--- src/rtl/systolic_feeder_if.sv ---
// Feeder bus: chunk handshake in, skewed per-lane words and tile markers out.
interface systolic_feeder_if #(
  parameter int WIDTH      = 16,
  parameter int BLOCK_SIZE = 2,
  parameter int CHUNK_SIZE = 4
);
  logic                          in_valid;
  logic                          in_ready;
  logic [WIDTH*CHUNK_SIZE-1:0]   input_w;
  logic [WIDTH*CHUNK_SIZE-1:0]   input_n;
  logic [WIDTH*BLOCK_SIZE-1:0]   out_w;
  logic [WIDTH*BLOCK_SIZE-1:0]   out_n;
  logic [BLOCK_SIZE-1:0]         out_valid;
  logic [BLOCK_SIZE-1:0]         out_first;
  logic [BLOCK_SIZE-1:0]         out_last;
  logic                          tile_done;

  modport master (
    output in_valid, input_w, input_n,
    input  in_ready, out_w, out_n, out_valid, out_first, out_last, tile_done
  );

  modport slave (
    input  in_valid, input_w, input_n,
    output in_ready, out_w, out_n, out_valid, out_first, out_last, tile_done
  );
endinterface

--- src/rtl/systolic_feeder.sv ---
// Serialises west/north chunks into BLOCK_SIZE skewed lanes; lane i word j appears 1+i+j cycles after accept.
// Backpressure: in_ready is registered and drops while a chunk is mid-serialisation (up on the last phase).
module systolic_feeder #(
  parameter int WIDTH           = 16,
  parameter int FRAC_WIDTH      = 8,
  parameter int BLOCK_SIZE      = 2,
  parameter int CHUNK_SIZE      = 4,
  parameter int INNER_DIMENSION = 64
) (
  input  logic             clk,
  input  logic             rst_n,
  systolic_feeder_if.slave feed_if
);

  localparam int RATIO = CHUNK_SIZE / BLOCK_SIZE;
  localparam int CPT   = INNER_DIMENSION / RATIO;
  localparam int PW    = (RATIO > 1) ? $clog2(RATIO) : 1;
  localparam int CW    = (CPT > 1) ? $clog2(CPT) : 1;
  localparam int CHW   = WIDTH * CHUNK_SIZE;
  localparam logic [PW-1:0] LAST_PH = PW'(RATIO - 1);
  localparam logic [CW-1:0] LAST_CH = CW'(CPT - 1);

  if (CHUNK_SIZE % BLOCK_SIZE != 0) begin : g_bad_chunk
    $error("CHUNK_SIZE must be a multiple of BLOCK_SIZE");
  end
  if (INNER_DIMENSION % RATIO != 0) begin : g_bad_inner
    $error("INNER_DIMENSION must be a multiple of CHUNK_SIZE/BLOCK_SIZE");
  end
  if (FRAC_WIDTH > WIDTH) begin : g_bad_frac
    $error("FRAC_WIDTH cannot exceed WIDTH");
  end

  typedef enum logic {IDLE, STREAM} state_t;

  typedef struct packed {
    logic [WIDTH-1:0] w;
    logic [WIDTH-1:0] n;
    logic             vld;
    logic             first;
    logic             last;
  } lane_t;

  state_t          state_q;
  logic [PW-1:0]   phase_q;
  logic            rdy_q;
  logic [CHW-1:0]  w_hold_q;
  logic [CHW-1:0]  n_hold_q;
  logic [CW-1:0]   cur_cnt_q;
  logic [CW-1:0]   nxt_cnt_q;
  logic            accept;

  assign accept          = feed_if.in_valid & rdy_q;
  assign feed_if.in_ready = rdy_q;

  // Holding regs reload on the same edge the previous chunk's last phase is registered.
  always_ff @(posedge clk or negedge rst_n) begin
    if (!rst_n) begin
      state_q   <= IDLE;
      phase_q   <= '0;
      rdy_q     <= 1'b0;
      w_hold_q  <= '0;
      n_hold_q  <= '0;
      cur_cnt_q <= '0;
      nxt_cnt_q <= '0;
    end else begin
      if (accept) begin
        w_hold_q  <= feed_if.input_w;
        n_hold_q  <= feed_if.input_n;
        cur_cnt_q <= nxt_cnt_q;
        nxt_cnt_q <= (nxt_cnt_q == LAST_CH) ? '0 : nxt_cnt_q + 1'b1;
      end
      unique case (state_q)
        IDLE: begin
          if (accept) begin
            state_q <= STREAM;
            phase_q <= '0;
            rdy_q   <= (RATIO == 1);
          end else begin
            rdy_q   <= 1'b1;
          end
        end
        STREAM: begin
          if (phase_q != LAST_PH) begin
            phase_q <= phase_q + 1'b1;
            rdy_q   <= ((phase_q + 1'b1) == LAST_PH);
          end else if (accept) begin
            phase_q <= '0;
            rdy_q   <= (RATIO == 1);
          end else begin
            state_q <= IDLE;
            phase_q <= '0;
            rdy_q   <= 1'b1;
          end
        end
        default: state_q <= IDLE;
      endcase
    end
  end

  lane_t ser [BLOCK_SIZE];

  always_comb begin
    for (int i = 0; i < BLOCK_SIZE; i++) begin
      ser[i] = '0;
      if (state_q == STREAM) begin
        ser[i].w     = w_hold_q[CHW-1 - WIDTH*(i*RATIO + int'(phase_q)) -: WIDTH];
        ser[i].n     = n_hold_q[CHW-1 - WIDTH*(i*RATIO + int'(phase_q)) -: WIDTH];
        ser[i].vld   = 1'b1;
        ser[i].first = (cur_cnt_q == '0) && (phase_q == '0);
        ser[i].last  = (cur_cnt_q == LAST_CH) && (phase_q == LAST_PH);
      end
    end
  end

  logic [BLOCK_SIZE-1:0] vld_v;
  logic [BLOCK_SIZE-1:0] last_v;

  for (genvar i = 0; i < BLOCK_SIZE; i++) begin : g_lane
    // Stage 0 is the serialiser register; lane i adds i more stages of skew.
    lane_t pipe_q [0:i];

    always_ff @(posedge clk or negedge rst_n) begin
      if (!rst_n) begin
        for (int d = 0; d <= i; d++) pipe_q[d] <= '0;
      end else begin
        pipe_q[0] <= ser[i];
        for (int d = 1; d <= i; d++) pipe_q[d] <= pipe_q[d-1];
      end
    end

    assign feed_if.out_w[WIDTH*(BLOCK_SIZE-i)-1 -: WIDTH] = pipe_q[i].w;
    assign feed_if.out_n[WIDTH*(BLOCK_SIZE-i)-1 -: WIDTH] = pipe_q[i].n;
    assign vld_v[i]                = pipe_q[i].vld;
    assign last_v[i]               = pipe_q[i].last;
    assign feed_if.out_first[i]    = pipe_q[i].first;
  end

  assign feed_if.out_valid = vld_v;
  assign feed_if.out_last  = last_v;
  assign feed_if.tile_done = vld_v[BLOCK_SIZE-1] & last_v[BLOCK_SIZE-1];

endmodule

--- src/flat_wrapper.sv ---
// flat-port wrapper written by rule: the top's interface ports become plain ports
module systolic_feeder_flat 
#(
  parameter int WIDTH           = 16,
  parameter int FRAC_WIDTH      = 8,
  parameter int BLOCK_SIZE      = 2,
  parameter int CHUNK_SIZE      = 4,
  parameter int INNER_DIMENSION = 64
)
  (clk, rst_n, feed_if_in_valid, feed_if_input_w, feed_if_input_n, feed_if_in_ready, feed_if_out_w, feed_if_out_n, feed_if_out_valid, feed_if_out_first, feed_if_out_last, feed_if_tile_done);
  systolic_feeder_if #(.WIDTH(WIDTH), .BLOCK_SIZE(BLOCK_SIZE), .CHUNK_SIZE(CHUNK_SIZE)) feed_if_i ();
  input  logic clk;
  input  logic rst_n;
  input wire logic [$bits(feed_if_i.in_valid)-1:0] feed_if_in_valid;
  input wire logic [$bits(feed_if_i.input_w)-1:0] feed_if_input_w;
  input wire logic [$bits(feed_if_i.input_n)-1:0] feed_if_input_n;
  output wire logic [$bits(feed_if_i.in_ready)-1:0] feed_if_in_ready;
  output wire logic [$bits(feed_if_i.out_w)-1:0] feed_if_out_w;
  output wire logic [$bits(feed_if_i.out_n)-1:0] feed_if_out_n;
  output wire logic [$bits(feed_if_i.out_valid)-1:0] feed_if_out_valid;
  output wire logic [$bits(feed_if_i.out_first)-1:0] feed_if_out_first;
  output wire logic [$bits(feed_if_i.out_last)-1:0] feed_if_out_last;
  output wire logic [$bits(feed_if_i.tile_done)-1:0] feed_if_tile_done;
  assign feed_if_i.in_valid = feed_if_in_valid;
  assign feed_if_i.input_w = feed_if_input_w;
  assign feed_if_i.input_n = feed_if_input_n;
  assign feed_if_in_ready = feed_if_i.in_ready;
  assign feed_if_out_w = feed_if_i.out_w;
  assign feed_if_out_n = feed_if_i.out_n;
  assign feed_if_out_valid = feed_if_i.out_valid;
  assign feed_if_out_first = feed_if_i.out_first;
  assign feed_if_out_last = feed_if_i.out_last;
  assign feed_if_tile_done = feed_if_i.tile_done;
  systolic_feeder #(.WIDTH(WIDTH), .FRAC_WIDTH(FRAC_WIDTH), .BLOCK_SIZE(BLOCK_SIZE), .CHUNK_SIZE(CHUNK_SIZE), .INNER_DIMENSION(INNER_DIMENSION)) u_core (.clk(clk), .rst_n(rst_n), .feed_if(feed_if_i));
endmodule
--- config.mk ---
export PLATFORM = asap7
export DESIGN_NAME = systolic_feeder_flat
export DESIGN_NICKNAME = d
export VERILOG_FILES = /design/src/rtl/systolic_feeder_if.sv /design/src/rtl/systolic_feeder.sv /design/src/flat_wrapper.sv
export SDC_FILE = /design/constraint.sdc
export NUM_CORES = 1
export LEC_CHECK = 0
export BUFFER_PORTS_ARGS = -buffer_cell BUFx2_ASAP7_75t_R
export CORE_ASPECT_RATIO = 0.8
export CORE_MARGIN = 1
export CORE_UTILIZATION = 57
export CORNER = BC
export DETAILED_ROUTE_END_ITERATION = 10
export GPL_TIMING_DRIVEN = 0
export PLACE_DENSITY = 0.82
export SYNTH_ARGS = -nofsm -noshare
export SYNTH_HDL_FRONTEND = slang
export SYNTH_SLANG_ARGS = --single-unit
export TNS_END_PERCENT = 20
--- constraint.sdc ---
# times in ps, capacitances in fF
create_clock -name clk -period 215 [get_ports clk]
set_clock_uncertainty 5 [all_clocks]
set_input_delay 32.25 -clock clk [delete_from_list [all_inputs] [get_ports clk]]
set_output_delay 32.25 -clock clk [all_outputs]
set_load 0.5 [all_outputs]
--- asap7_excerpts/config.mk ---
# Excerpt of asap7/config.mk
# The design's config.mk overrides what is set with ?=.
export DONT_USE_CELLS          = *x1p*_ASAP7* *xp*_ASAP7*
export DONT_USE_CELLS          += SDF* ICG*
export IO_PLACER_H             ?= M4
export IO_PLACER_V             ?= M5
export PLACE_DENSITY ?= 0.60
export MIN_ROUTING_LAYER       ?= M2
export MIN_CLK_ROUTING_LAYER   ?= M4
export MAX_ROUTING_LAYER       ?= M7
--- asap7_excerpts/tech.lef ---
# Excerpt of asap7/lef/asap7_tech_1x_201209.lef
LAYER M2
  TYPE ROUTING ;
  DIRECTION HORIZONTAL ;
  WIDTH 0.018 ;
  PITCH 0.045 0.036 ;
END M2
LAYER M3
  TYPE ROUTING ;
  DIRECTION VERTICAL ;
  PITCH 0.036 ;
  WIDTH 0.018 ;
END M3
LAYER M4
  TYPE ROUTING ;
  DIRECTION HORIZONTAL ;
  PITCH 0.048 ;
  WIDTH 0.024 ;
END M4
LAYER M5
  TYPE ROUTING ;
  DIRECTION VERTICAL ;
  PITCH 0.048 ;
  WIDTH 0.024 ;
END M5
LAYER M6
  TYPE ROUTING ;
  DIRECTION HORIZONTAL ;
  PITCH 0.064 ;
  WIDTH 0.032 ;
END M6
LAYER M7
  TYPE ROUTING ;
  DIRECTION VERTICAL ;
  PITCH 0.064 ;
  WIDTH 0.032 ;
  TYPE ROUTING ;
  DIRECTION VERTICAL ;
END M7
# Excerpt of asap7/lef/asap7sc7p5t_28_R_1x_220121a.lef
SITE asap7sc7p5t
  CLASS CORE ;
  SIZE 0.054 BY 0.270 ;
END asap7sc7p5t
--- asap7_excerpts/setRC.tcl ---
# Excerpt of asap7/setRC.tcl
# kohm/um and fF/um, for estimates until the routed wires are extracted.
set_layer_rc -layer M2 -resistance 4.62311E-02 -capacitance 1.84542E-01
set_layer_rc -layer M3 -resistance 3.63251E-02 -capacitance 1.53955E-01
set_layer_rc -layer M4 -resistance 2.03083E-02 -capacitance 1.89434E-01
set_layer_rc -layer M5 -resistance 1.93005E-02 -capacitance 1.71593E-01
set_layer_rc -layer M6 -resistance 1.18619E-02 -capacitance 1.76146E-01
set_layer_rc -layer M7 -resistance 1.25311E-02 -capacitance 1.47030E-01
set_wire_rc -signal -resistance 3.23151E-02 -capacitance 1.73323E-01
set_wire_rc -clock -resistance 5.13971E-02 -capacitance 1.44549E-01
--- asap7_excerpts/cells.lib ---
/* Excerpt of the cell library that the flow read, with its values unchanged. Cells: for some kinds
   of gate, the type with the most instances after synthesis of the first run. Some cells of the
   worst setup path after synthesis of the first run are included. Delay tables are given for some
   arcs of that path. All files have the units and conditions of the first. Other cells, attributes
   and tables are omitted. */
/* asap7/lib/NLDM/asap7sc7p5t_INVBUF_RVT_FF_nldm_220122.lib.gz */
library (asap7sc7p5t_INVBUF_RVT_FF_nldm_211120) {
  delay_model : table_lookup;
  capacitive_load_unit (1,ff);
  leakage_power_unit : "1pW";
  time_unit : "1ps";
  voltage_unit : "1V";
  nom_temperature : 0;
  nom_voltage : 0.77;
  operating_conditions (PVT_0P77V_0C) {
    process : 1;
    temperature : 0;
    voltage : 0.77;
  }
  lu_table_template (delay_template_7x7_x1) {
    variable_1 : input_net_transition;
    variable_2 : total_output_net_capacitance;
  }
  cell (BUFx2_ASAP7_75t_R) {
    area : 0.0729;
    pin (Y) {
      direction : output;
      function : "A";
      timing () {
        related_pin : "A";
        timing_sense : positive_unate;
        timing_type : combinational;
        cell_rise (delay_template_7x7_x1) {
          index_1 ("5, 10, 20, 40, 80, 160, 320");
          index_2 ("1.44, 2.88, 5.76, 11.52, 23.04, 46.08, 92.16");
          values ( \
            "12.833, 15.1458, 19.2469, 27.0069, 42.2618, 72.6543, 133.354", \
            "14.375, 16.6819, 20.7855, 28.5441, 43.7948, 74.1835, 134.892", \
            "17.1077, 19.4002, 23.4934, 31.2509, 46.5124, 76.8973, 137.61", \
            "20.8177, 23.184, 27.2907, 35.1222, 50.3904, 80.7705, 141.482", \
            "25.6039, 28.1015, 32.3042, 40.0777, 55.4388, 85.8452, 146.558", \
            "31.6728, 34.398, 38.8072, 46.5747, 61.8341, 92.0182, 152.527", \
            "38.4882, 41.6179, 46.4592, 54.3858, 69.8277, 100.137, 160.306" \
          );
        }
      }
    }
    pin (A) {
      direction : input;
      capacitance : 0.577042;
      rise_capacitance : 0.577042;
      fall_capacitance : 0.576706;
    }
  }
  cell (INVx1_ASAP7_75t_R) {
    area : 0.04374;
    leakage_power () {
      value : 32.6162;
    }
    pin (Y) {
      direction : output;
      function : "!A";
    }
    pin (A) {
      direction : input;
      capacitance : 0.683716;
      rise_capacitance : 0.683678;
      fall_capacitance : 0.683716;
    }
  }
  cell (INVx3_ASAP7_75t_R) {
    area : 0.0729;
    pin (Y) {
      direction : output;
      function : "!A";
      timing () {
        related_pin : "A";
        timing_sense : negative_unate;
        timing_type : combinational;
        cell_rise (delay_template_7x7_x1) {
          index_1 ("5, 10, 20, 40, 80, 160, 320");
          index_2 ("1.44, 2.88, 5.76, 11.52, 23.04, 46.08, 92.16");
          values ( \
            "4.33433, 5.65107, 8.23892, 13.3623, 23.5217, 43.7981, 84.3737", \
            "5.52383, 7.24391, 9.95335, 15.153, 25.1597, 45.4934, 86.1484", \
            "7.22276, 9.47072, 13.0249, 18.538, 28.7518, 48.9035, 89.4119", \
            "9.57215, 12.661, 17.4437, 24.6843, 35.7871, 55.9873, 96.3347", \
            "12.9264, 17.0005, 23.4641, 32.9358, 47.7739, 70.1984, 110.854", \
            "17.9092, 23.2924, 31.8372, 44.9038, 64.3855, 94.2093, 139.247", \
            "25.3584, 32.4478, 43.6872, 61.1956, 87.5443, 127.245, 186.824" \
          );
        }
      }
    }
    pin (A) {
      direction : input;
      capacitance : 1.95945;
      rise_capacitance : 1.95867;
      fall_capacitance : 1.95945;
    }
  }
}
/* asap7/lib/NLDM/asap7sc7p5t_SIMPLE_RVT_FF_nldm_211120.lib.gz */
library (asap7sc7p5t_SIMPLE_RVT_FF_nldm_250407) {
  cell (AND3x1_ASAP7_75t_R) {
    area : 0.08748;
    cell_leakage_power : 64.4823;
    leakage_power () {
      value : 64.4823;
    }
    pin (Y) {
      direction : output;
      function : "(A * B * C)";
    }
    pin (A) {
      direction : input;
      capacitance : 0.653322;
      rise_capacitance : 0.652422;
      fall_capacitance : 0.653322;
    }
    pin (B) {
      direction : input;
      capacitance : 0.612447;
      rise_capacitance : 0.612447;
      fall_capacitance : 0.601276;
    }
    pin (C) {
      direction : input;
      capacitance : 0.645417;
      rise_capacitance : 0.645417;
      fall_capacitance : 0.633478;
    }
  }
}
/* asap7/lib/NLDM/asap7sc7p5t_SEQ_RVT_FF_nldm_220123.lib */
library (asap7sc7p5t_SEQ_RVT_FF_nldm_220123) {
  cell (DFFASRHQNx1_ASAP7_75t_R) {
    area : 0.37908;
    leakage_power () {
      value : 190.671;
    }
    pin (QN) {
      direction : output;
      function : "IQN";
    }
    pin (CLK) {
      direction : input;
      capacitance : 0.503152;
      rise_capacitance : 0.503152;
      fall_capacitance : 0.502958;
    }
    pin (D) {
      direction : input;
      capacitance : 0.623429;
      rise_capacitance : 0.623429;
      fall_capacitance : 0.620511;
    }
    pin (RESETN) {
      direction : input;
      capacitance : 0.802909;
      rise_capacitance : 0.802909;
      fall_capacitance : 0.800303;
    }
    pin (SETN) {
      direction : input;
      capacitance : 1.16446;
      rise_capacitance : 1.16211;
      fall_capacitance : 1.16446;
    }
    ff (IQN,IQNN) {
      clear : "!SETN";
      clocked_on : "CLK";
      next_state : "!D";
      preset : "!RESETN";
    }
  }
}
======== After elaboration in Yosys (flattened, before gate mapping) ========
Index checks and enable logic that the tools add are counted.
operators by class
  $mul .................................... 0
  bitwise gates (word level) .............. 4
  order comparisons ....................... 0
  shifts and indexed selects .............. 4
  muxes and demuxes ....................... 12
  equality and inequality tests ........... 3
  $add $sub $neg .......................... 5
  reduce and logical (&&, ||, !) cells .... 3
  divide/modulo/power cells ............... 0
operators with widths
  operator               count
  $shiftx 79x32->16      4
  $mux 35                2
  $sub 7x32->32 const A  1
  $eq 5x5->1 const B     2
  $sub 6x5->7 const A    1
  $mux 1                 6
  $pmux 1 s2             3
  $add 5x1->5 const B    1
  $logic_not 5->1        1
  $mux 5                 1
  $add 2x1->3 const A    1
  $and 1x1->1            2
  $logic_and 1x1->1      2
  $ne 2x1->1 const B     1
  $not 1->1              2
  $add 1x1->1 const B    1
word-level totals
  memories ................................ 0
  RAM bits ................................ 0
  input port bits ......................... 131
  logic and storage cells ................. 53
  register bits ........................... 246
  memory bits (read-only) ................. 0
  bits in latches ......................... 0

======== Longest topological paths before layout ========
Gate-level depths: netlist of the first run.
  word-level depth ........................ 4
  depth in mapped cells ................... 5
  mapped depth without buffers ............ 3

======== Least setup slack after synthesis of the first run ========
Ideal clock, no wire load.
  kind .................................... flip-flop to flip-flop
  start point ............................. register u_core.rdy_q (netlist: u_core.feed_if.in_ready)
  end point ............................... register u_core.n_hold_q[39]
  path buffers ............................ 2
  data required time ...................... 195.4 ps
  path slack .............................. 51.8 ps
  data arrival time ....................... 143.6 ps
  setup time .............................. 14.6 ps
  cell stages (with the launch flop) ...... 6
  cells stage by stage .................... DFFASRHQNx1 -> INVx3 -> BUFx4f -> BUFx2 -> AND3x1 -> AO21x2
between the ends
  cells in the longest elaborated chain, start to end .. 1
ends and longest elaborated chain
  element                 line                   source
  start, declared         systolic_feeder.sv:45  logic rdy_q;
  start signal, assigned  systolic_feeder.sv:77  rdy_q <= (RATIO == 1);
  start signal, assigned  systolic_feeder.sv:85  rdy_q <= ((phase_q + 1'b1) == LAST_PH);
  start signal, assigned  systolic_feeder.sv:88  rdy_q <= (RATIO == 1);
  $and 1x1->1             systolic_feeder.sv:52  assign accept = feed_if.in_valid & rdy_q;
  end signal, assigned    systolic_feeder.sv:68  n_hold_q <= feed_if.input_n;
  end, declared           systolic_feeder.sv:47  logic [CHW-1:0] n_hold_q;
No other way between the ends.
A chain may end at the register's enable or synchronous reset.

======== Final worst setup path of the first run ========
  start point ............................. register u_core.rdy_q (netlist: u_core.feed_if.in_ready)
  end point ............................... output port feed_if_in_ready
RTL lines
  element        line                source
  end, declared  flat_wrapper.sv:17  output wire logic [$bits(feed_if_i.in_ready)-1:0] feed_if_in_ready;
No word-level cell between the ends.

======== Use of the excerpt's cells after synthesis of the first run ========
instances and area
  library cell      count  total area (um2)
  DFFASRHQNx1       243    92.116
  INVx1             234    10.235
  AND3x1            133    11.635
  BUFx2             80     5.832
  INVx3             1      0.073
  other types (18)  305    29.874
  total             996    149.766

======== Worst setup path after synthesis of the first run, arc by arc ========
Ideal clock, no wire load.
start of the path
  kind .................................... flip-flop to flip-flop
  clock arrival at the launching flip-flop .. 0.0 ps
arcs
  library cell  arc        edges         slew at the input (ps)  output load (fF)  cell delay (ps)  output arrival (ps)
  DFFASRHQNx1   CLK -> QN  rise -> fall  0.0                     4.89              51.9             51.9
  INVx3         A -> Y     fall -> rise  36.3                    7.35              18.5             70.5
  BUFx4f        A -> Y     rise -> rise  23.1                    6.51              19.9             90.4
  BUFx2         A -> Y     rise -> rise  13.2                    6.45              22.6             113.0
  AND3x1        C -> Y     rise -> rise  22.1                    0.63              18.8             131.8
  AO21x2        B -> Y     rise -> rise  8.8                     0.62              11.7             143.6
at the end point
  data arrival time ....................... 143.6 ps
  data required time ...................... 195.4 ps
  path slack .............................. 51.8 ps

==> results of run 1 <==
-- timing repair --
item / CTS / global route
cloned: 0 / 0
hold endpoints to repair: 186 / 33
pin swaps: 0 / 0
endpoints found under the setup margin: 1 / 1
hold buffers: 320 / 42
setup buffers: 2 / 2
gates resized for setup: 0 / 5
-- cell families after synthesis --
logic type,after synthesis,synth area share [%]
buf+inv,338,12.2
flops,243,61.5
simple gates,208,12.3
compound gates,201,13.4
xor+xnor,5,0.535
other cells,1,0.0292
-- state kept, by name (all words and copies together), names as in the netlist --
name / cells
u_core.feed_if.out_w: 32
u_core.feed_if.in_ready: 1
u_core.feed_if.out_last: 2
u_core.state_q: 1
u_core.w_hold_q: 64
u_core.n_hold_q: 64
u_core.feed_if.out_first: 2
u_core.phase_q: 1
u_core.feed_if.out_n: 32
u_core.cur_cnt_q: 5
u_core.feed_if.out_valid: 2
u_core.nxt_cnt_q: 5
u_core.g_lane.pipe_q: 32
-- how the worst max path moves through the flow --
stage	startpoint	endpoint	slack, ps
4_1_cts	u_core.feed_if.in_ready	feed_if_in_ready	2
5_1_grt	u_core.feed_if.in_ready	feed_if_in_ready	2
3_3_place_gp	rst_n	u_core.n_hold_q[5]	-137
3_5_place_dp	u_core.feed_if.in_ready	u_core.n_hold_q[35]	28
6_report	u_core.feed_if.in_ready	feed_if_in_ready	8
2_1_floorplan	u_core.feed_if.in_ready	u_core.n_hold_q[39]	52
-- power groups by stage --
| stage | Clock [mW] | Combinational (mW) | Sequential (mW) |
|---|---|---|---|
| floorplan | 0 | 1.88 | 2.81 |
| global placement | 0 | 2.40 | 2.86 |
| detailed placement | 0 | 2.43 | 2.85 |
| CTS | 1.37 | 2.62 | 2.81 |
| global route | 1.43 | 2.84 | 2.85 |
| finish | 1.38 | 2.74 | 2.83 |
-- routing by layer --
layer | up-vias | GRT usage (%) | share of wire, %
M1 | 4514 | - | -
M2 | 6657 | 29.1 | 28
M3 | 1268 | 31.1 | 53
M4 | 195 | 3.71 | 14
M5 | 2 | 3.84 | 4.6
M6 | 0 | 0 | 0.025
M7 | - | 0 | 0
-- layout by cell type (no fill, tap or decap), drive strengths merged, types with 2 or more instances in the layout --
cell,instances
TIEHI,243
AOI21,5
BUF,715
DFFASRHQN,243
OR4,3
INV,236
NAND2,65
OA211,65
AND4,2
AND3,133
AO21,130
OR5,2
XOR2,5
-- critical path, stage by stage, from the launching register on --
cell and delay [ps]:
DFFASRHQNx1 48, INVx3 12, BUFx12f 15, BUFx6f 15
-- area by class of cell --
type | instances | area [sq um]
well taps | 106 | 3.09
flip-flops and latches | 243 | 92.1
plain buffers | 102 | 8.05
clock inverters | 1 | 0.0875
tie cells | 243 | 10.6
multi-input cells | 414 | 39.3
fillers | 1024 | 46.3
inverters | 235 | 10.3
repair buffers | 569 | 42.2
clock buffers | 44 | 6.78
==> impl_metrics.json, run 1 <==
{
  "worstMarginPinSlew_ps": 218,
  "synth_area_leaders": "DFFASRHQNx1 (62%), AND3x1 (7.8%), INVx1 (6.8%), AO21x1 (5.7%), OA211x2 (5.1%)",
  "clkPwrFrac_pct": 19.9,
  "ys_seq_area_share_pct": 61.5,
  "layout_min_cycle_time_ps": 207,
  "dr_total_vias": 12600,
  "avgSynthCellArea_sq_um": 0.150,
  "endpoint_kind": "output port",
  "drv_cap": 0,
  "synth_area_leader_cell": "DFFASRHQNx1",
  "clockBufferDepth": 3,
  "ios": 203,
  "criticalPathCategory": "flop to output port",
  "drive_gt1_share_pct": 44.4,
  "route.m3.wl_mm": 2.11,
  "cts_made_buffers": 27,
  "clkTransAtPathRegs_ps": 12,
  "nNetsFinal": 1966,
  "grt.overflow.total": 0,
  "cts_tree": "done",
  "start_util_pct": 57.9,
  "r2r_cells": 6,
  "min-delay-start": "feed_if_input_n[32]",
  "intPower_mw": 4.73,
  "seq_power_share_pct": 40.7,
  "rrSetupSlack_ps": 24,
  "via_per_inst": 6.46,
  "rr_endpoint": "u_core.n_hold_q[34]",
  "wl_m4_um": 562,
  "portBuffers": 201,
  "slew_headroom_pct": 31.9,
  "drt_iter0_drc": 448,
  "combPwrFrac_pct": 39.5,
  "ant_nets": 0,
  "fmax_ghz": 4.84,
  "synth.most_common_cell": "DFFASRHQNx1",
  "switching_share_pct": 32.0,
  "coreArea_sq_um": 259,
  "power_density_nw_per_um2": 32700,
  "finalSetupViolations": 0,
  "fin_area_sq_um": 213,
  "cp.arrival_ps": 169,
  "grt_pass1_wl_mm": 5.86,
  "netlist.area_leader.share_pct": 61.5,
  "reg2reg_from": "u_core.feed_if.in_ready",
  "wl_per_cell_um": 2.03,
  "finalWirelength_mm": 3.97,
  "hold_violations": 0,
  "grt_start_max_net_pins": 94,
  "drt_first_pass_iters": 5,
  "p_switching_mw": 2.22,
  "setup-tns-final_ps": 0,
  "synth_cells": 996,
  "area_growth_pct": 41.9,
  "insertion_delay_ps": 73,
  "rsz0062_at_grt": "no",
  "dp_slack_ps": 28.1,
  "synth_commonest_cells": "DFFASRHQNx1 (243), INVx1 (234), AND3x1 (133)",
  "stdcell_count": 1957,
  "peakVddDrop_mv": 9.64,
  "grt.total_usage_pct": 13.8,
  "synth_area_sq_um": 150,
  "remaining_drc_errors": 0,
  "ys_ff_latch": 243,
  "die_x_um": 20.1,
  "clock_tree.htree_level_count": 1,
  "hold_depth": 5,
  "required_ps": 178,
  "postLayoutCoreUtil_pct": 82.1,
  "drv_slew": 0,
  "leakagePower_nw": 96.5,
  "grt_pass1_vias": 11700,
  "start_kind": "flop",
  "globalplace.congestion": 0.565,
  "antenna_cells": 0,
  "setup_slack_ps": 8.38,
  "yosys_warnings": 1,
  "total_power_mw": 6.95,
  "ys_types": 23,
  "min-delay-path-class": "primary input to flop",
  "fin_crit_sh_pct": 96.1,
  "dieArea_sq_um": 332,
  "die_h_um": 16.5,
  "rows": 53,
  "status": "completed",
  "cts_sinks": 243,
  "worstPathMaxFanout": 15,
  "whs_ps": 2.00,
  "place_inst": 1547,
  "placed_area_sq_um": 179,
  "min_to": "u_core.n_hold_q[32]",
  "m2Wirelength_mm": 1.11,
  "synth_flop_cell": "DFFASRHQNx1",
  "async_reset_ff_share_pct": 100,
  "dp_hpwl_mm": 2.26,
  "clk_root_buffer_cell": "BUFx4"
}
Note: power is estimated with default switching activity, not from simulation.
==> run 2: changes to the inputs <==
- MAX_ROUTING_LAYER: default -> M5
==> run 2 against run 1 <==
Combinational power barely moved; maximum frequency rose by 0.32%; cell count barely moved; worst hold slack improved by 0.11 ps; die area did not move; design area barely moved; wire length fell by 0.40%; sequential share of layout area barely moved; utilization barely moved; critical endpoint unchanged.
==> impl_metrics.json, run 2 (synthesis results as in run 1) <==
{
  "clock_tree.htree_level_count": 1,
  "power_density_nw_per_um2": 32700,
  "ios": 203,
  "grt_pass1_wl_mm": 5.84,
  "drive_gt1_share_pct": 44.4,
  "endpoint_kind": "output port",
  "finalWirelength_mm": 3.95,
  "dr_total_vias": 12600,
  "drt_first_pass_iters": 4,
  "coreArea_sq_um": 259,
  "criticalPathCategory": "flop to output port",
  "fin_crit_sh_pct": 95.8,
  "peakVddDrop_mv": 9.59,
  "leakagePower_nw": 96.6,
  "wl_per_cell_um": 2.02,
  "placed_area_sq_um": 179,
  "dieArea_sq_um": 332,
  "drv_slew": 0,
  "rsz0062_at_grt": "no",
  "nNetsFinal": 1967,
  "clockBufferDepth": 3,
  "area_growth_pct": 41.9,
  "status": "completed",
  "remaining_drc_errors": 0,
  "total_power_mw": 6.95,
  "fin_area_sq_um": 213,
  "grt.total_usage_pct": 18.1,
  "slowest_delay_ps": 49,
  "worstMarginPinSlew_ps": 226,
  "worstPathMaxFanout": 15,
  "final_common_cell": "BUFx2",
  "min-delay-path-class": "primary input to flop",
  "dp_slack_ps": 28.0,
  "cp.arrival_ps": 169,
  "grt_pass1_vias": 11700,
  "clkTransAtPathRegs_ps": 12,
  "clk_root_buffer_cell": "BUFx4",
  "layout_common_cells": "BUFx2 (650), DFFASRHQNx1 (243), TIEHIx1 (243)",
  "setup_slack_ps": 9.05,
  "portBuffers": 201,
  "insertion_delay_ps": 72,
  "fmax_ghz": 4.86,
  "r2r_cells": 6,
  "hold_violations": 0,
  "via_per_inst": 6.42,
  "rows": 53,
  "layout_min_cycle_time_ps": 206,
  "grt.overflow.total": 0,
  "grt_start_max_net_pins": 94,
  "drt_iter0_drc": 426,
  "postLayoutCoreUtil_pct": 82.1,
  "dp_hpwl_mm": 2.26,
  "start_util_pct": 57.9,
  "start_kind": "flop",
  "slew_headroom_pct": 29.4,
  "slowest_stage": "DFFASRHQNx1",
  "cts_sinks": 243,
  "required_ps": 178,
  "cts_tree": "done",
  "crit_chain": "INVx3, BUFx12f, BUFx6f",
  "antenna_cells": 0,
  "whs_ps": 2.10,
  "die_h_um": 16.5,
  "finalSetupViolations": 0,
  "ant_nets": 0,
  "drv_cap": 0,
  "globalplace.congestion": 0.619,
  "die_x_um": 20.1,
  "hold_depth": 5,
  "cts_made_buffers": 27,
  "largest_registers": "u_core.n_hold_q x64, u_core.w_hold_q x64"
}
## run 2: final timing paths
check | slack, ps | startpoint | end
min in group asynchronous | 4 | rst_n | u_core.nxt_cnt_q[4]
setup / recovery | 9 | u_core.feed_if.in_ready | feed_if_in_ready
hold reg to reg | 23 | u_core.g_lane[1].pipe_q[51] | u_core.feed_if.out_n[13]
setup reg to reg | 26 | u_core.feed_if.in_ready | u_core.n_hold_q[35]
hold / removal | 2 | feed_if_input_n[32] | u_core.n_hold_q[32]
max in group asynchronous | 109 | rst_n | u_core.w_hold_q[23]
## run 2: report_power, final
group	switching [mW]	internal, mW	total [mW]
Clock	0.585	0.794	1.38
Combinational	1.31	1.43	2.74
Sequential	0.317	2.51	2.83
## run 2: metrics by stage
| step | std cells | setup TNS (ps) |
|---|---|---|
| global placement | 1545 | -27773 |
| CTS | 1912 | 0 |
| detailed placement | 1547 | 0 |
| finish | 1958 | 0 |
| global route | 1958 | 0 |
| floorplan | 1238 | 0 |
## run 2: critical path, delay by kind of cell, from the launching register on
| family | cells | cell delay [ps] |
|---|---|---|
| flops | 1 | 49 |
| buf+inv | 3 | 42 |
## run 2: layer usage
metal  GRT usage, %  vias to the layer above  routed length (um)
M3             31.4                     1285                2090
M2             29.1                     6579                1120
M7                -                        -                   0
M4             3.25                      200                 549
M5             3.83                        0                 192
M6                -                        0                   0
M1                -                     4516                   -
## run 2: area by class of cell
class                   instances  area, sq um
well taps                     106         3.09
clock buffers                  44         6.78
flip-flops and latches        243         92.1
tie cells                     243         10.6
multi-input cells             414         39.3
clock inverters                 1       0.0875
repair buffers                570         42.2
fillers                      1015         46.3
inverters                     235         10.3
plain buffers                 102         8.05
## run 2: timing repair
item | 4_1_cts | 5_1_grt
hold buffers | 319 | 44
setup buffers | 2 | 2
resized for setup | 0 | 5
hold endpoints to repair | 186 | 34
endpoints found under the setup margin | 1 | 1
==> run 3: changes to the inputs <==
- CTS_CLUSTER_DIAMETER: default -> 8
- REMOVE_ABC_BUFFERS: default -> 1
==> run 3 against run 2 <==
First-iteration DRC count is 16% lower; total power shrank 1.3%; utilization is 0.38 points lower; register-to-register slack got worse by 23 ps; die area did not move; design area down 0.47%; clock power is 7% lower.
==> impl_metrics.json, run 3 (synthesis results as in run 1) <==
{
  "min-delay-path-class": "primary input to async pin",
  "remaining_drc_errors": 0,
  "combPwrFrac_pct": 40.1,
  "layout_common_cells": "BUFx2 (584), DFFASRHQNx1 (243), TIEHIx1 (243)",
  "final_common_cell": "BUFx2",
  "power_density_nw_per_um2": 32400,
  "switching_share_pct": 31.4,
  "p_switching_mw": 2.16,
  "slew_headroom_pct": 35.5,
  "slowest_stage": "DFFASRHQNx1",
  "cp.arrival_ps": 265,
  "cts_made_buffers": 27,
  "rows": 53,
  "rrSetupSlack_ps": 2,
  "clockBufferDepth": 3,
  "fin_area_sq_um": 212,
  "reg2reg_from": "u_core.feed_if.in_ready",
  "rr_endpoint": "u_core.n_hold_q[60]",
  "seq_power_share_pct": 41.3,
  "grt_start_max_net_pins": 91,
  "cts_tree": "done",
  "peakVddDrop_mv": 9.92,
  "dr_total_vias": 12000,
  "clock_tree.htree_level_count": 1,
  "criticalPathCategory": "flop to flop",
  "grt.overflow.total": 0,
  "required_ps": 268,
  "portBuffers": 202,
  "rsz0062_at_grt": "yes",
  "fmax_ghz": 4.70,
  "r2r_cells": 7,
  "intPower_mw": 4.70,
  "finalWirelength_mm": 3.66,
  "largest_registers": "u_core.n_hold_q x64, u_core.w_hold_q x64",
  "ant_nets": 0,
  "drt_first_pass_iters": 4,
  "drt_iter0_drc": 357,
  "clkPwrFrac_pct": 18.6,
  "status": "completed",
  "worstPathMaxFanout": 31,
  "startpoint": "u_core.feed_if.in_ready",
  "slowest_delay_ps": 51,
  "insertion_delay_ps": 74,
  "antenna_cells": 0,
  "crit_chain": "INVx4, BUFx16f, BUFx16f, NAND2x2, BUFx16f, BUFx16f, AO21x2",
  "leakagePower_nw": 98.4,
  "area_growth_pct": 41.3,
  "die_h_um": 16.5,
  "layout_min_cycle_time_ps": 213,
  "worstMarginPinSlew_ps": 207,
  "nNetsFinal": 1910,
  "via_per_inst": 6.30,
  "clk_root_buffer_cell": "BUFx4",
  "die_x_um": 20.1,
  "drv_slew": 0,
  "dp_hpwl_mm": 1.90,
  "placed_area_sq_um": 175,
  "dieArea_sq_um": 332,
  "endpoint_kind": "flop",
  "ios": 203,
  "finalSetupViolations": 0,
  "wl_per_cell_um": 1.93,
  "fin_crit_sh_pct": 98.9,
  "start_kind": "flop",
  "cts_sinks": 243,
  "grt_pass1_wl_mm": 5.52,
  "drv_cap": 0,
  "grt.total_usage_pct": 16.7,
  "coreArea_sq_um": 259,
  "clkTransAtPathRegs_ps": 13,
  "globalplace.congestion": 0.595,
  "drive_gt1_share_pct": 42.6,
  "start_util_pct": 57.9,
  "dp_slack_ps": -78.6,
  "hold_violations": 0,
  "setup_slack_ps": 2.38,
  "critPathMostFrequentCell": "BUFx16f",
  "grt_pass1_vias": 11100
}
[run 3: final cells by class]
class,instances,area [sq um]
Sequential cell,243,92.1
Timing Repair Buffer,613,49.8
Fill cell,935,47.3
Multi-Input combinational cell,415,39.4
Tie cell,243,10.6
Inverter,235,10.3
Clock buffer,44,6.15
Tap cell,106,3.09
Clock inverter,1,0.0729
Timing Repair inverter,1,0.0583
[run 3: worst max-delay path by stage]
stage / to / slack [ps] / depth (start not counted)
final: u_core.n_hold_q[60] / 2 / 7
after global routing: feed_if_in_ready / -3 / 3
after CTS: feed_if_in_ready / -1 / 3
after detailed placement: u_core.n_hold_q[60] / -79 / 7
after global placement: u_core.nxt_cnt_q[0] / -357 / 3
after floorplan: u_core.feed_if.out_first[0] / -221 / 2
[run 3: through the flow]
step	total power, mW	hold WS (ps)	util [%]	std cells	setup TNS [ps]
after global placement	3.71	25.9	65.7	1443	-89828
final	6.86	1.45	81.7	1901	0
after detailed placement	5.21	26.1	67.8	1462	-7446
after global routing	7.06	0.00162	81.7	1901	-2.95
after floorplan	3.69	10.3	-	1135	-32393
after CTS	6.71	-23.8	79.4	1825	-1.56
[run 3: power by group through the flow]
| stage | Clock [mW] | Sequential [mW] | Combinational, mW |
|---|---|---|---|
| 6_report | 1.28 | 2.83 | 2.75 |
| 5_1_grt | 1.33 | 2.86 | 2.86 |
| 4_1_cts | 1.27 | 2.82 | 2.62 |
| 3_5_place_dp | 0 | 2.86 | 2.35 |
| 3_3_place_gp | 0 | 2.35 | 1.35 |
| 2_1_floorplan | 0 | 2.54 | 1.14 |
[run 3: repair_timing]
action	in CTS	in global routing
setup buffers	7	5
endpoints found under the hold margin	223	102
pin swaps	1	11
hold buffers	305	68
endpoints found under the setup margin	137	129
gates cloned	6	3
[run 3: metal layers]
layer  vias up  global-route usage [%]  wire [um]
M2        6310                    28.1       1070
M6           0                       -          0
M4         149                    3.53        528
M3        1108                    28.0       1920
M1        4403                       -          -
M5           0                    3.04        140
M7           -                       -          0
[run 3: critical path, delay by kind of cell (launching register included)]
kind / cells / cell delay, ps
AOI/OAI and AO/OA: 1 / 21
buffers and inverters: 5 / 82
DFF: 1 / 51
and+or+nand+nor: 1 / 18
